==> config.mk <==
export PLATFORM = ihp-sg13g2
export DESIGN_NAME = spi_cfg_master
export DESIGN_NICKNAME = d
export VERILOG_FILES = /design/src/rtl/spi_cfg_master.sv
export SDC_FILE = /design/constraint.sdc
export NUM_CORES = 1
export LEC_CHECK = 0
export ABC_AREA = 1
export BUFFER_PORTS_ARGS = -buffer_cell sg13g2_buf_2
export CAP_MARGIN = 20
export CORE_ASPECT_RATIO = 1.2
export CORE_UTILIZATION = 35
export CTS_CLUSTER_DIAMETER = 100
export CTS_CLUSTER_SIZE = 4
export DETAILED_ROUTE_END_ITERATION = 6
export PLACE_DENSITY = 0.54
export SETUP_SLACK_MARGIN = 0.15
export SYNTH_ARGS = -nofsm -noshare
export SYNTH_HDL_FRONTEND = slang
export SYNTH_SLANG_ARGS = --single-unit
==> constraint.sdc <==
create_clock -name clk -period 2 [get_ports clk]
set_clock_uncertainty 0.15 [all_clocks]
set_input_delay 0.6 -clock clk [delete_from_list [all_inputs] [get_ports clk]]
set_output_delay 0.6 -clock clk [all_outputs]
set_load 0.02 [all_outputs]
==> src/rtl/spi_cfg_master.sv <==
// SPI mode-0 initiator for the spiking_network_top configuration port.
// Turns a valid/ready byte stream into framed transfers: chip select low,
// WIDTH-bit words MSB-first, then chip select high after the word flagged last.
// Every word shifted in on MISO is returned on rx_data with a one-cycle rx_valid.
module spi_cfg_master #(
    parameter int CLK_DIV = 4,
    parameter int WIDTH   = 8
) (
    input  logic             clk,
    input  logic             rst_n,
    input  logic [WIDTH-1:0] tx_data,
    input  logic             tx_valid,
    input  logic             tx_last,
    output logic             tx_ready,
    output logic [WIDTH-1:0] rx_data,
    output logic             rx_valid,
    output logic             busy,
    output logic             sclk,
    output logic             mosi,
    output logic             cs_n,
    input  logic             miso
);

    localparam int HW = (CLK_DIV > 1) ? $clog2(CLK_DIV) : 1;
    localparam int BW = (WIDTH > 1) ? $clog2(WIDTH) : 1;
    localparam logic [HW-1:0] HC_LAST = HW'(CLK_DIV - 1);
    localparam logic [BW-1:0] BC_LAST = BW'(WIDTH - 1);

    typedef enum logic [2:0] {
        IDLE  = 3'd0,
        SETUP = 3'd1,
        XFER  = 3'd2,
        WAIT  = 3'd3,
        HOLD  = 3'd4,
        GAP   = 3'd5
    } state_t;

    state_t           state_r, state_s;
    logic [HW-1:0]    hcnt_r, hcnt_s;
    logic [BW-1:0]    bcnt_r, bcnt_s;
    logic [WIDTH-1:0] tx_sr_r, tx_sr_s;
    logic [WIDTH-1:0] rx_sr_r, rx_sr_s;
    logic [WIDTH-1:0] rx_data_s;
    logic             last_r, last_s;
    logic             sclk_s, mosi_s, cs_n_s, rx_valid_s;
    logic             accept_s, hc_end_s;

    // Handshake and status are decoded straight from the registered state.
    assign tx_ready = rst_n & ((state_r == IDLE) | (state_r == WAIT));
    assign busy     = (state_r != IDLE);
    assign accept_s = tx_valid & tx_ready;
    assign hc_end_s = (hcnt_r == HC_LAST);

    // Next-state and next-output decode for the framing FSM and its datapath.
    always_comb begin
        state_s    = state_r;
        hcnt_s     = hcnt_r;
        bcnt_s     = bcnt_r;
        tx_sr_s    = tx_sr_r;
        rx_sr_s    = rx_sr_r;
        rx_data_s  = rx_data;
        last_s     = last_r;
        sclk_s     = sclk;
        mosi_s     = mosi;
        cs_n_s     = cs_n;
        rx_valid_s = 1'b0;
        case (state_r)
            IDLE, WAIT: begin
                sclk_s = 1'b0;
                if (accept_s) begin
                    tx_sr_s = tx_data;
                    mosi_s  = tx_data[WIDTH-1];
                    last_s  = tx_last;
                    hcnt_s  = {HW{1'b0}};
                    bcnt_s  = {BW{1'b0}};
                    cs_n_s  = 1'b0;
                    state_s = SETUP;
                end else begin
                    // WAIT keeps the frame open; IDLE keeps the target deselected.
                    cs_n_s  = (state_r == IDLE) ? 1'b1 : cs_n;
                    state_s = state_r;
                end
            end
            SETUP: begin
                if (hc_end_s) begin
                    hcnt_s  = {HW{1'b0}};
                    sclk_s  = 1'b1;
                    state_s = XFER;
                end else begin
                    hcnt_s  = hcnt_r + HW'(1);
                end
            end
            XFER: begin
                if (!hc_end_s) begin
                    hcnt_s = hcnt_r + HW'(1);
                end else if (sclk) begin
                    // End of a high phase: sample MISO and drop SCLK.
                    hcnt_s  = {HW{1'b0}};
                    sclk_s  = 1'b0;
                    rx_sr_s = {rx_sr_r[WIDTH-2:0], miso};
                    if (bcnt_r != BC_LAST) begin
                        tx_sr_s = {tx_sr_r[WIDTH-2:0], tx_sr_r[WIDTH-1]};
                        mosi_s  = tx_sr_r[WIDTH-2];
                    end else begin
                        mosi_s  = mosi;
                    end
                end else begin
                    // End of a low phase: either start the next bit or close the word.
                    hcnt_s = {HW{1'b0}};
                    if (bcnt_r == BC_LAST) begin
                        rx_data_s  = rx_sr_r;
                        rx_valid_s = 1'b1;
                        state_s    = last_r ? HOLD : WAIT;
                    end else begin
                        sclk_s = 1'b1;
                        bcnt_s = bcnt_r + BW'(1);
                    end
                end
            end
            HOLD: begin
                if (hc_end_s) begin
                    hcnt_s  = {HW{1'b0}};
                    cs_n_s  = 1'b1;
                    state_s = GAP;
                end else begin
                    hcnt_s  = hcnt_r + HW'(1);
                end
            end
            GAP: begin
                if (hc_end_s) begin
                    hcnt_s  = {HW{1'b0}};
                    state_s = IDLE;
                end else begin
                    hcnt_s  = hcnt_r + HW'(1);
                end
            end
            default: begin
                state_s = IDLE;
                cs_n_s  = 1'b1;
                sclk_s  = 1'b0;
                hcnt_s  = {HW{1'b0}};
            end
        endcase
    end

    // State, counters, shift registers and all SPI outputs; reset aborts any transfer.
    always_ff @(posedge clk) begin
        if (!rst_n) begin
            state_r  <= IDLE;
            hcnt_r   <= {HW{1'b0}};
            bcnt_r   <= {BW{1'b0}};
            tx_sr_r  <= {WIDTH{1'b0}};
            rx_sr_r  <= {WIDTH{1'b0}};
            last_r   <= 1'b0;
            rx_data  <= {WIDTH{1'b0}};
            rx_valid <= 1'b0;
            sclk     <= 1'b0;
            mosi     <= 1'b0;
            cs_n     <= 1'b1;
        end else begin
            state_r  <= state_s;
            hcnt_r   <= hcnt_s;
            bcnt_r   <= bcnt_s;
            tx_sr_r  <= tx_sr_s;
            rx_sr_r  <= rx_sr_s;
            last_r   <= last_s;
            rx_data  <= rx_data_s;
            rx_valid <= rx_valid_s;
            sclk     <= sclk_s;
            mosi     <= mosi_s;
            cs_n     <= cs_n_s;
        end
    end

endmodule

* Word-level counts from Yosys, hierarchy flattened
Cells that the tools add are included.
** Word-level totals
- Register bits :: 37
- Bits in latches :: 0
- Bits in writable memories :: 0
- Bits in read-only memories :: 0
- Input port bits :: 13
- Word-level logic and storage cells :: 93
- Memories :: 0
** Operators by class
- $add $sub $neg :: 2
- Multipliers :: 0
- Div/mod/pow operators :: 0
- Magnitude comparators :: 0
- Eq/ne operators :: 19
- Shift-type cells :: 0
- Multiplexer cells :: 36
- Bitwise operators :: 9
- Reduce and logical (&&, ||, !) cells :: 16
** Operators by type and width (count)
- $mux W3 :: 12
- $mux W8 :: 4
- $ne A2 B2 Y1 const B :: 10
- $pmux W8 S2 :: 1
- $pmux W3 S5 :: 1
- $mux W1 :: 11
- $reduce_and A5 Y1 :: 2
- $eq A3 B3 Y1 const B :: 3
- $reduce_and A3 Y1 :: 3
- $reduce_or A4 Y1 :: 2
- $reduce_and A7 Y1 :: 1
- $eq A3 B2 Y1 const B :: 2
- $ne A3 B3 Y1 const B :: 2
- $not A1 Y1 :: 6
- $pmux W1 S3 :: 2
- $pmux W3 S2 :: 1
- $mux W2 :: 2
- $pmux W2 S2 :: 1
- $reduce_and A4 Y1 :: 1
- $reduce_or A2 Y1 :: 2
- $add A3 B1 Y3 const B :: 1
- $eq A3 B1 Y1 const B :: 1
- $logic_not A3 Y1 :: 1
- $reduce_bool A3 Y1 :: 1
- 8 further kinds :: 9

* Depth between registers and ports, before layout
Gate-level depths: netlist of the first run.
- Depth in word-level cells :: 6
- Depth in mapped cells :: 10

* Least setup slack after synthesis of the first run
No wires, ideal clock.
- Path kind :: input port to output port
- Start :: in rst_n
- End :: out tx_ready
- Arrival :: 0.960 ns
- Required time :: 1.250 ns
- Setup slack :: 0.290 ns
- Cell stages on the path :: 3
- Path buffers :: 1
- Path through :: buf_1 -> inv_1 -> nor2_1
** On the way
- Word-level cells in the longest chain between the ends :: 1
** Ends and longest elaborated chain
- start, declared :: RTL line 10 : input logic rst_n,
- $and A1 B1 Y1 :: RTL line 49 : assign tx_ready = rst_n & ((state_r == IDLE) | (state_r == WAIT));
- end, declared :: RTL line 14 : output logic tx_ready,
No other way between the ends.

* Final worst setup path of the first run
Same ends and word-level chain as after synthesis.

==> results.txt, run 1 <==
----------------------------------------------------
[Outcome]
  Outcome ... finished, final reports clean

[Worst setup path]
  Required time at the worst-slack endpoint ... 1.25 ns
  Cell with the most instances on the worst path ... sg13g2_buf_2
  Crit path kind ... input pin to primary output
  Chain of cells forming the critical path ... buf_2, inv_1, nor2_1, buf_2
  Worst r2r path cells ... 8
  Sort of element at the start of the critical path ... input pin
  Family of cells with the greatest summed delay on the critical path ... buffers and inverters
  Endpoint arrival time on the critical path ... 0.99 ns
  Buffer and inverter count on the worst path ... 3
  Path length in cells of the critical path ... 4
  R2r setup slk ... 0.49 ns
  Maximum fanout along the worst path ... 6
  Sort of element at the end of the critical path ... primary output
  Slowest cell on crit path ... sg13g2_buf_2
  Slowest Stage Delay on Critical Path ... 0.12 ns

[Global routing]
  Initial antenna violation count ... 0
  Total global routing overflow ... 0
  GRT Total Usage ... 4.72%
  Global-route wire length before repair ... 9040 µm
  Number of global-route vias before repair ... 1620
  Pin count of the biggest net entering global routing ... 9

[Floorplan]
  Io pins ... 27
  Core ar. ... 9060 µm²
  Die outline width ... 124 µm
  Die Height ... 142 µm
  Number of well-tap cells placed ... 0
  Effective utilization at floorplan ... 36.8%
  Die Footprint ... 17600 µm²
  Cell row count ... 27

[Timing]
  Number of hold violations in the final report ... 0
  Tightest Pin Transition ... 0.344 ns
  Smallest hold slack ... 0.145 ns
  Accumulated negative setup slack ... 0 ns
  Unrepaired setup endpoints after global routing ... no
  Portion of the clock cycle consumed by the worst path in the final layout ... 87.0%
  Max-fanout violation count ... 0
  Final worst path period need ... 1.74 ns
  Number of max-slew violations in the final report ... 0
  Final count of negative-setup-slack endpoints ... 0
  Fmax ... 575 MHz
  Headroom to the max-slew limit ... 86.3%

[Pwr]
  Total leakage power ... 325 nW
  Worst ir drop on vdd ... 5.21 mV
  Power density cells ... 484 nW/µm²

[Clocking]
  Root cell of the clock tree ... sg13g2_buf_4
  Total number of clock tree sinks ... 36
  TritonCTS clock tree ... built
  Maximum clock insertion buffer count ... 2
  Maximum level of the CTS H-tree ... 3
  Clock transition at path regs ... 0.04 ns
  Number of clock buffers inserted by TritonCTS ... 9
  CTS Hold Buffers Added ... 0
  Clock network latency to the later pin of the worst-skew pair ... 0.23 ns

[Drt]
  Length of the first detailed-routing pass in iterations ... 4
  Vias after detailed routing ... 1545
  Wire length reported by the detailed router ... 5550 µm
  Post-detailed-route DRC marker count ... 0
  Number of vias per cell after detailed routing ... 5.15
  DRC marker count from the first detailed-route iteration ... 62
  Antenna Nets Post-Route ... 0
  Routed len/inst ... 18.5 µm

[Yosys]
  Number of distinct standard cells referenced by the synthesized netlist ... 23
  Flops & latches, synth ... 36
  Proportion of netlist area held by the largest area contributor ... 52.9%
  Post-synthesis cell count ... 222
  Ys Warns ... 1
  Cells taking the most area after synthesis ... sg13g2_dfrbpq_1 (53%), sg13g2_a21oi_1 (9.8%), sg13g2_nand2_1 (6.7%), sg13g2_nor2_1 (5.9%), sg13g2_o21ai_1 (5.4%)
  Most used DFF post-synth ... sg13g2_dfrbpq_1
  Cell type with the largest total area after synthesis ... sg13g2_dfrbpq_1
  Part of the Yosys area used for sequential elements ... 52.9%
  Mapped Avg Cell Area ... 15.0 µm²
  Combined area of all synthesized cells ... 3330 µm²
  Post-synth top cells ... sg13g2_a21oi_1 (36), sg13g2_dfrbpq_1 (36), sg13g2_nand2_1 (31)

[Place]
  RePlAce Congestion ... 0.465
  Detailed Place HPWL ... 4230 µm
  Count of buffers from port buffering ... 26
  Placed Area ... 3820 µm²
  Number of placed cells counting well taps ... 287

[Cells and area]
  Number of diodes added for antenna fixing ... 0
  Area added between synthesis and finish ... 19.4%
  Proportion of layout cells with a drive suffix above 1 ... 14.7%
  Final Instance Area ... 3980 µm²
  Number of cells in the finished layout apart from fillers ... 300
  Number of nets in the layout ... 311

[Hold path]
  Type of the worst min-delay path ... register to register
  Cell depth of the worst min-delay path ... 2

[Run]
  Number of max-cap violations ... 0

----------------------------------------------------
## worst min-delay path, delay by kind of cell, from the launching register on
kind	cells	cell delay [ns]
buffers and inverters	1	0.04
flip-flops	1	0.17
AO/OA/AOI/OAI	1	0.05
## routing by layer
metal | wire [µm] | vias up | track usage [%]
Metal5 | 0 | - | 0
Metal3 | 2570 | 12 | 8.18
Metal4 | 57 | 0 | 0
Metal1 | - | 879 | -
Metal2 | 2920 | 654 | 11.0
## logic make-up after synthesis
group / count (synthesis) / share of synthesized area, %
compound gates: 57 / 15.7
xor+xnor: 2 / 0.871
buf+inv: 28 / 6.26
flops: 36 / 52.9
other cells: 1 / 0.218
simple gates: 98 / 24.1
## final timing paths
| kind | start | endpoint |
|---|---|---|
| setup / recovery | rst_n | tx_ready |
| hold reg to reg | rx_sr_r[7] | rx_sr_r[7] |
| setup reg to reg | state_r[1] | tx_sr_r[1] |
| hold / removal | rx_sr_r[7] | rx_sr_r[7] |
## registers in the layout, indices dropped and copies added, names as in the netlist
signal / flops
bcnt_r: 3
cs_n: 1
hcnt_r: 2
last_r: 1
mosi: 1
rx_data: 8
rx_sr_r: 8
rx_valid: 1
sclk: 1
state_r: 3
tx_sr_r: 7
## layout make-up
cell class / instances / area, µm²
tie cells: 36 / 261
clock inverters: 4 / 21.8
fillers: 593 / 5080
multi-input cells: 157 / 1360
inverters: 17 / 99.8
repair buffers: 41 / 345
flip-flops and latches: 36 / 1760
clock buffers: 9 / 131
## repair_timing
item,CTS,global route
endpoints found under the setup margin,0,1
hold endpoints to repair,0,0
resized for setup,0,2
setup buffers,0,0
## where the power goes
| group | switching, mW | total, mW | internal [mW] |
|---|---|---|---|
| logic | 0.266 | 0.433 | 0.167 |
| clock network | 0.173 | 0.344 | 0.171 |
| registers | 0.0464 | 1.15 | 1.10 |
| total | 0.486 | 1.93 | 1.44 |
## through the flow
step                total power, mW  setup WS (ns)  utilization, %
finish                         1.93          0.261            43.9
global route                   2.04          0.170            43.9
CTS                            1.94          0.216            43.9
detailed placement             1.59          0.252            42.2
global placement               1.59          0.272            42.2
floorplan                      1.48          0.290               -
## placed cells by master, fill, tap and decap left out, drive strengths merged
cell    Yosys  routed
inv        17      21
nor3        7       7
nor2b       9       9
nand3      17      17
xnor2       2       2
nand4       1       1
nand2b      2       2
buf        11      50
a21oi      37      37
nor2       28      28
and2        1       1
nand2      33      33
dfrbpq     36      36
o21ai      20      20
tiehi       1      36
Power figures use the tool's default switching activity.
==> run 2, diff against run 1 <==
--- a/config.mk
+++ b/config.mk
@@ -5,15 +5,14 @@
 export SDC_FILE = /design/constraint.sdc
 export NUM_CORES = 1
 export LEC_CHECK = 0
-export ABC_AREA = 1
-export BUFFER_PORTS_ARGS = -buffer_cell sg13g2_buf_2
 export CAP_MARGIN = 20
 export CORE_ASPECT_RATIO = 1.2
 export CORE_UTILIZATION = 35
 export CTS_CLUSTER_DIAMETER = 100
 export CTS_CLUSTER_SIZE = 4
 export DETAILED_ROUTE_END_ITERATION = 6
-export PLACE_DENSITY = 0.54
+export DONT_BUFFER_PORTS = 1
+export PLACE_DENSITY = 0.5
 export SETUP_SLACK_MARGIN = 0.15
 export SYNTH_ARGS = -nofsm -noshare
 export SYNTH_HDL_FRONTEND = slang
==> run 2 against run 1 <==
Against the previous run: power decreased by 25%; critical path type is now register to primary output; highest routed layer unchanged; final cell count decreased by 7.0%; via count increased by 4.1%; register-to-register slack about the same; cell area decreased by 1.1%; critical path depth decreased by 2; clock power increased by 2%; non-clock buffer count decreased by 22.
==> results.txt, run 2 <==
----------------------------------------------------
[Outcome]
  Outcome ... finished, final reports clean (unchanged)

[Global routing]
  GRT Total Usage ... 5.08% (was 4.72%)
  Pin count of the biggest net entering global routing ... 20 (was 9)
  Total global routing overflow ... 0 (unchanged)
  Number of global-route vias before repair ... 1619 (was 1620)
  Global-route wire length before repair ... 10200 µm (was 9040 µm)
  Initial antenna violation count ... 0 (unchanged)

[Yosys]
  Number of distinct standard cells referenced by the synthesized netlist ... 29 (was 23)
  Post-synth top cells ... sg13g2_dfrbpq_1 (36), sg13g2_nand2_1 (27), sg13g2_a21oi_1 (20) (was sg13g2_a21oi_1 (36), sg13g2_dfrbpq_1 (36), sg13g2_nand2_1 (31))
  Most used DFF post-synth ... sg13g2_dfrbpq_1 (unchanged)
  Flops & latches, synth ... 36 (unchanged)
  Proportion of netlist area held by the largest area contributor ... 49.8% (was 52.9%)
  Part of the Yosys area used for sequential elements ... 49.8% (was 52.9%)
  Cells taking the most area after synthesis ... sg13g2_dfrbpq_1 (50%), sg13g2_nand2_1 (5.5%), sg13g2_a21oi_1 (5.1%), sg13g2_nand2b_1 (4.9%), sg13g2_a21o_1 (3.6%) (was sg13g2_dfrbpq_1 (53%), sg13g2_a21oi_1 (9.8%), sg13g2_nand2_1 (6.7%), sg13g2_nor2_1 (5.9%), sg13g2_o21ai_1 (5.4%))
  Cell type with the largest total area after synthesis ... sg13g2_dfrbpq_1 (unchanged)
  Dominant cell by count in the synthesized netlist ... sg13g2_dfrbpq_1
  Ys Warns ... 1 (unchanged)
  Mapped Avg Cell Area ... 15.5 µm² (was 15.0 µm²)
  Post-synthesis cell count ... 228 (was 222)
  Combined area of all synthesized cells ... 3540 µm² (was 3330 µm²)

[Cells and area]
  Commonest cells after routing, fill and taps aside ... sg13g2_dfrbpq_1 (36), sg13g2_tiehi (36), sg13g2_nand2_1 (27) (was sg13g2_a21oi_1 (36), sg13g2_dfrbpq_1 (36), sg13g2_tiehi (36))
  # fillers ... 638 (was 593)
  Registers with the highest flip-flop counts ... rx_data x8, rx_sr_r x8, tx_sr_r x7 (unchanged)
  Number of nets in the layout ... 290 (was 311)
  Number of cells in the finished layout apart from fillers ... 279 (was 300)
  Area added between synthesis and finish ... 11.2% (was 19.4%)
  Number of diodes added for antenna fixing ... 0 (unchanged)
  Final core utilization ... 40.8% (was 43.9%)
  Proportion of layout cells with a drive suffix above 1 ... 4.66% (was 14.7%)

[Clocking]
  Clock network latency to the later pin of the worst-skew pair ... 0.23 ns (about the same)
  Maximum clock insertion buffer count ... 2 (unchanged)
  Maximum level of the CTS H-tree ... 3 (unchanged)
  Number of clock buffers inserted by TritonCTS ... 9 (unchanged)
  CTS Hold Buffers Added ... 0 (unchanged)
  Clock transition at path regs ... 0.04 ns (about the same)
  Total number of clock tree sinks ... 36 (unchanged)
  Post-CTS setup buffers ... 0 (unchanged)
  Post-cts resize count ... 0 (unchanged)
  Root cell of the clock tree ... sg13g2_buf_4 (unchanged)
  TritonCTS clock tree ... built (unchanged)

[Timing]
  Final count of negative-setup-slack endpoints ... 0 (unchanged)
  Smallest hold slack ... 0.152 ns (was 0.145 ns)
  Tightest Pin Transition ... 0.342 ns (was 0.344 ns)
  Fmax ... 607 MHz (was 575 MHz)
  Max-fanout violation count ... 0 (unchanged)
  Accumulated negative setup slack ... 0 ns (unchanged)
  Final setup margin ... 0.353 ns (was 0.261 ns)
  Headroom to the max-slew limit ... 86.4% (was 86.3%)
  Final worst path period need ... 1.65 ns (was 1.74 ns)
  Unrepaired setup endpoints after global routing ... no (unchanged)
  Portion of the clock cycle consumed by the worst path in the final layout ... 82.4% (was 87.0%)
  Number of hold violations in the final report ... 0 (unchanged)
  Number of max-slew violations in the final report ... 0 (unchanged)

[Drt]
  Wire length reported by the detailed router ... 6270 µm (was 5550 µm)
  Vias after detailed routing ... 1608 (was 1545)
  Routed len/inst ... 22.5 µm (was 18.5 µm)
  Length of the first detailed-routing pass in iterations ... 4 (unchanged)
  Post-detailed-route DRC marker count ... 0 (unchanged)
  Number of vias per cell after detailed routing ... 5.76 (was 5.15)
  DRC marker count from the first detailed-route iteration ... 109 (was 62)
  Antenna Nets Post-Route ... 0 (unchanged)

[Hold path]
  Type of the worst min-delay path ... register to register (unchanged)
  Worst Min Path Start ... tx_sr_r[5] (was rx_sr_r[7])
  Worst-case hold path end point ... tx_sr_r[5] (was rx_sr_r[7])
  Cell depth of the worst min-delay path ... 2 (unchanged)

[Worst setup path]
  Endpoint arrival time on the critical path ... 0.90 ns (was 0.99 ns)
  Chain of cells forming the critical path ... xor2_1, nor3_2 (was buf_2, inv_1, nor2_1, buf_2)
  Worst r2r path cells ... 4 (was 8)
  Slowest cell on crit path ... sg13g2_dfrbpq_1 (was sg13g2_buf_2)
  Crit path kind ... register to primary output (was input pin to primary output)
  Required time at the worst-slack endpoint ... 1.25 ns (about the same)
  R2r setup slk ... 0.50 ns (was 0.49 ns)
  R2R Path End ... tx_sr_r[3] (was tx_sr_r[1])
  Slowest Stage Delay on Critical Path ... 0.26 ns (was 0.12 ns)
  Worst flop-to-flop path startpoint ... state_r[1] (unchanged)
  Maximum fanout along the worst path ... 8 (was 6)
  Sort of element at the start of the critical path ... register (was input pin)
  Sort of element at the end of the critical path ... primary output (unchanged)

[Floorplan]
  Effective utilization at floorplan ... 36.7% (was 36.8%)
  Die outline width ... 127 µm (was 124 µm)
  Number of well-tap cells placed ... 0 (unchanged)
  Io pins ... 27 (unchanged)
  Die Height ... 145 µm (was 142 µm)
  Cell row count ... 28 (was 27)
  Die Footprint ... 18400 µm² (was 17600 µm²)
  Core ar. ... 9650 µm² (was 9060 µm²)

[Place]
  Count of buffers from port buffering ... 0 (was 26)
  Worst slack at placement ... 0.429 ns (was 0.252 ns)
  RePlAce Congestion ... 0.460 (was 0.465)
  Detailed Place HPWL ... 4720 µm (was 4230 µm)
  Number of placed cells counting well taps ... 266 (was 287)

[Run]
  Number of max-cap violations ... 0 (unchanged)

[Pwr]
  Worst ir drop on vdd ... 2.35 mV (was 5.21 mV)
  Power density cells ... 366 nW/µm² (was 484 nW/µm²)
  Total leakage power ... 363 nW (was 325 nW)

----------------------------------------------------
## run 2: changes by cell type after synthesis, sizes merged, moves of 7 or more
cell / change
a21o: +10
a21oi: -17
a22oi: +9
nand2b: +17
nand4: +8
nor2: -19
o21ai: -7
## run 2: cells by family after synthesis
family	Yosys count	synth area share [%]
flip-flops	36	49.8
AND/OR/NAND/NOR	102	26.3
other	1	0.205
XOR/XNOR	1	0.410
buffers and inverters	32	6.87
AO/OA/AOI/OAI	56	16.4
## run 2: layout make-up
class                      instances  area [µm²]  share of cell area [%]
sequential                        36        1760                    44.8
multi-input combinational        159        1530                    39.0
tie                               36         261                    6.64
timing repair buffer              19         138                    3.50
clock buffer                       9         131                    3.32
inverter                          16        87.1                    2.21
clock inverter                     4        21.8                   0.553
## run 2: power by group
group	switching, mW	internal [mW]
combinational	0.0526	0.0250
clock	0.179	0.171
sequential	0.0117	1.00
## run 2: critical path, delay by kind of cell, from the launching register on
family                    cells  cell delay [ns]
DFF                           1             0.26
xor gates and xnor gates      1             0.21
and+or+nand+nor               1             0.21
## run 2: worst max path at each step
stage                          start          to  slack, ns  cells past startpoint
after floorplan                rst_n    tx_ready       0.18                      4
after global placement         rst_n    tx_ready       0.45                      2
after detailed placement       rst_n  tx_sr_r[3]       0.43                      4
after CTS                 state_r[1]    tx_ready       0.33                      2
after global routing      state_r[1]    tx_ready       0.27                      2
final                     state_r[1]    tx_ready       0.35                      2
## run 2: routing by layer
layer   vias up  global-route usage, %  routed length (µm)
Metal3       24                   7.36                2650
Metal4        0                      0                 151
Metal5        -                      0                   0
Metal1      882                      -                   -
Metal2      702                   13.6                3470
## run 2: through the flow
step                power [mW]  instance area, µm²
detailed placement        1.10                3780
floorplan                 1.09                3800
global route              1.51                3940
CTS                       1.46                3940
global placement          1.10                3780
finish                    1.44                3940
==> run 3, diff against run 2 <==
--- a/config.mk
+++ b/config.mk
@@ -5,6 +5,7 @@
 export SDC_FILE = /design/constraint.sdc
 export NUM_CORES = 1
 export LEC_CHECK = 0
+export ABC_AREA = 1
 export CAP_MARGIN = 20
 export CORE_ASPECT_RATIO = 1.2
 export CORE_UTILIZATION = 35
==> constraint.sdc (replaced) <==
create_clock -name clk -period 1.7 [get_ports clk]
set_clock_uncertainty 0.15 [all_clocks]
set_input_delay 0.51 -clock clk [delete_from_list [all_inputs] [get_ports clk]]
set_output_delay 0.51 -clock clk [all_outputs]
set_load 0.02 [all_outputs]
==> run 3 against run 2 <==
Against the previous run: sequential power is 36% higher; core utilization rose by 0.55 points; sequential share of layout area is 2.4 points higher; clock-buffer cell count unchanged; critical endpoint unchanged.
==> results.txt, run 3 (synthesized netlist as in run 1, its figures left out) <==
----------------------------------------------------
[Global routing]
  GRT Total Usage ... 4.76% (was 5.08%)
  Pin count of the biggest net entering global routing ... 35 (was 20)
  Total global routing overflow ... 0 (unchanged)
  Number of global-route vias before repair ... 1548 (was 1619)
  Initial antenna violation count ... 0 (unchanged)
  Global-route wire length before repair ... 9010 µm (was 10200 µm)

[Cells and area]
  Registers with the highest flip-flop counts ... rx_data x8, rx_sr_r x8, tx_sr_r x7 (unchanged)
  Proportion of layout cells with a drive suffix above 1 ... 9.23% (was 4.66%)
  Area added between synthesis and finish ... 12.4% (was 11.2%)
  Number of nets in the layout ... 282 (was 290)
  Most common cell after layout, fill and taps aside ... sg13g2_tiehi
  Commonest cells after routing, fill and taps aside ... sg13g2_tiehi (36), sg13g2_a21oi_1 (35), sg13g2_dfrbpq_1 (34) (was sg13g2_dfrbpq_1 (36), sg13g2_tiehi (36), sg13g2_nand2_1 (27))
  # fillers ... 581 (was 638)
  Number of diodes added for antenna fixing ... 0 (unchanged)

[Hold path]
  Cell depth of the worst min-delay path ... 2 (unchanged)
  Type of the worst min-delay path ... register to register (unchanged)
  Worst Min Path Start ... rx_sr_r[7] (was tx_sr_r[5])

[Pwr]
  Worst ir drop on vdd ... 6.02 mV (was 2.35 mV)
  Share of total power in sequential cells ... 60.8% (was 70.3%)
  Power density cells ... 600 nW/µm² (was 366 nW/µm²)
  Clock network power share ... 18.1% (was 24.3%)
  Total leakage power ... 341 nW (was 363 nW)
  Switching Share ... 25.2% (was 16.9%)
  Int Power ... 1.68 mW (was 1.20 mW)
  Comb power frac ... 21.1% (was 5.4%)
  Switching power ... 0.568 mW (was 0.243 mW)

[Worst setup path]
  Worst flop-to-flop path startpoint ... state_r[2] (was state_r[1])
  Worst r2r path cells ... 9 (was 4)
  Family of cells with the greatest summed delay on the critical path ... simple AND/OR/NAND/NOR gates (was flip-flops)
  Buffer and inverter count on the worst path ... 1 (was 0)
  Slowest Stage Delay on Critical Path ... 0.22 ns (was 0.26 ns)
  Crit path kind ... register to primary output (unchanged)
  Sort of element at the start of the critical path ... register (unchanged)
  Maximum fanout along the worst path ... 4 (was 8)
  Critical path startpoint ... state_r[0] (was state_r[1])
  Path length in cells of the critical path ... 4 (was 2)
  Sort of element at the end of the critical path ... primary output (unchanged)
  Required time at the worst-slack endpoint ... 1.04 ns (was 1.25 ns)
  Endpoint arrival time on the critical path ... 0.78 ns (was 0.90 ns)
  R2r setup slk ... 0.31 ns (was 0.50 ns)
  Chain of cells forming the critical path ... inv_1, nand2_1, nand2_2, nor2_2 (was xor2_1, nor3_2)
  Slowest cell on crit path ... sg13g2_dfrbpq_2 (was sg13g2_dfrbpq_1)

[Timing]
  Final worst path period need ... 1.44 ns
  Smallest hold slack ... 0.142 ns (was 0.152 ns)
  Number of max-slew violations in the final report ... 0 (unchanged)
  Fmax ... 697 MHz
  Unrepaired setup endpoints after global routing ... no (unchanged)
  Accumulated negative setup slack ... 0 ns (unchanged)
  Number of hold violations in the final report ... 0 (unchanged)
  Portion of the clock cycle consumed by the worst path in the final layout ... 84.4%
  Headroom to the max-slew limit ... 91.9% (was 86.4%)
  Final count of negative-setup-slack endpoints ... 0 (unchanged)
  Tightest Pin Transition ... 0.202 ns (was 0.342 ns)
  Max-fanout violation count ... 0 (unchanged)

[Drt]
  Post-detailed-route DRC marker count ... 0 (unchanged)
  Routed len/inst ... 20.0 µm (was 22.5 µm)
  Metal4 wire length ... 102 µm (was 151 µm)
  Wire length on Metal2 ... 2800 µm (was 3470 µm)
  Vias after detailed routing ... 1489 (was 1608)
  Wire length reported by the detailed router ... 5430 µm (was 6270 µm)
  Metal3 routed WL ... 2520 µm (was 2650 µm)
  Length of the first detailed-routing pass in iterations ... 4 (unchanged)
  DRC marker count from the first detailed-route iteration ... 100 (was 109)
  Number of vias per cell after detailed routing ... 5.49 (was 5.76)
  Antenna Nets Post-Route ... 0 (unchanged)

[Place]
  RePlAce Congestion ... 0.459 (was 0.460)
  Count of buffers from port buffering ... 0 (unchanged)
  Detailed Place HPWL ... 3980 µm (was 4720 µm)

[Clocking]
  Maximum clock insertion buffer count ... 2 (unchanged)
  Number of clock buffers inserted by TritonCTS ... 9 (unchanged)
  Clock network latency to the later pin of the worst-skew pair ... 0.22 ns (was 0.23 ns)
  Maximum level of the CTS H-tree ... 3 (unchanged)
  Clock transition at path regs ... 0.04 ns (about the same)
  Total number of clock tree sinks ... 36 (unchanged)
  Root cell of the clock tree ... sg13g2_buf_4 (unchanged)
  TritonCTS clock tree ... built (unchanged)
  CTS Hold Buffers Added ... 0 (unchanged)

[Floorplan]
  Effective utilization at floorplan ... 36.8% (was 36.7%)
  Die Height ... 142 µm (was 145 µm)
  Die Footprint ... 17600 µm² (was 18400 µm²)
  Cell row count ... 27 (was 28)
  Die outline width ... 124 µm (was 127 µm)
  Number of well-tap cells placed ... 0 (unchanged)
  Io pins ... 27 (unchanged)
  Core ar. ... 9060 µm² (was 9650 µm²)

[Run]
  Number of max-cap violations ... 0 (unchanged)

[Outcome]
  Outcome ... finished, final reports clean (unchanged)

----------------------------------------------------
==> run 3: changes by cell type in the layout (fill, tap and decap cells not counted), moves of 6 or more <==
cell             change
sg13g2_nor2b_1       +6
sg13g2_o21ai_1       +7
sg13g2_nand2b_1     -18
sg13g2_nor2_1       +18
sg13g2_a22oi_1       -9
sg13g2_a21oi_1      +15
sg13g2_a21o_1       -10
sg13g2_nand4_1       -8
sg13g2_buf_1        -10
==> run 3: stage by stage <==
stage                     utilization [%]  total power, mW  setup WS, ns  cell area, µm²  std cells
after floorplan                         -             1.74         0.170            3590        257
after global placement               39.3             1.84         0.221            3560        256
after detailed placement             39.3             1.83         0.210            3560        256
after CTS                            41.1             2.26         0.176            3720        269
after global routing                 41.3             2.39         0.158            3750        271
final                                41.3             2.25         0.265            3750        271
==> run 3: power groups by stage <==
stage          logic, mW  registers [mW]  clock network [mW]
3_3_place_gp       0.456            1.38                   0
4_1_cts            0.462            1.37               0.426
3_5_place_dp       0.451            1.38                   0
5_1_grt            0.553            1.38               0.462
6_report           0.476            1.37               0.407
2_1_floorplan      0.380            1.36                   0
==> run 3: area by class of cell <==
| type | count | area, µm² | share of cell area, % |
|---|---|---|---|
| clock buffer | 9 | 131 | 3.49 |
| sequential | 36 | 1770 | 47.2 |
| timing repair buffer | 12 | 98.0 | 2.62 |
| inverter | 17 | 99.8 | 2.66 |
| multi-input combinational | 157 | 1370 | 36.5 |
| tie | 36 | 261 | 6.97 |
| clock inverter | 4 | 21.8 | 0.581 |
==> run 3: worst paths after layout <==
path,end
worst min register to register,rx_data[7]
worst max register to register,state_r[1]
worst min-delay path,rx_data[7]
worst max-delay path,tx_ready
==> run 3: per-layer routing <==
layer	global-route usage, %	share of wire, %
Metal5	0	0
Metal3	7.90	46
Metal2	11.6	52
Metal4	0	1.9
==> run 3: worst register-to-register path, stage by stage (launching register included) <==
cell and delay, ns:
sg13g2_dfrbpq_1 0.25, sg13g2_nor2_2 0.09, sg13g2_nand2_2 0.10, sg13g2_inv_4 0.06, sg13g2_nand2_1 0.09, sg13g2_nand2_1 0.07
sg13g2_nor2_1 0.11, sg13g2_nand2_1 0.16, sg13g2_nor3_1 0.14, sg13g2_nor2_1 0.06
==> run 3: repair_timing <==
| item | in CTS | in global routing |
|---|---|---|
| setup endpoints to repair | 1 | 1 |
| resized for setup | 4 | 2 |
| setup buffers | 0 | 2 |
| pin swaps | 1 | 1 |
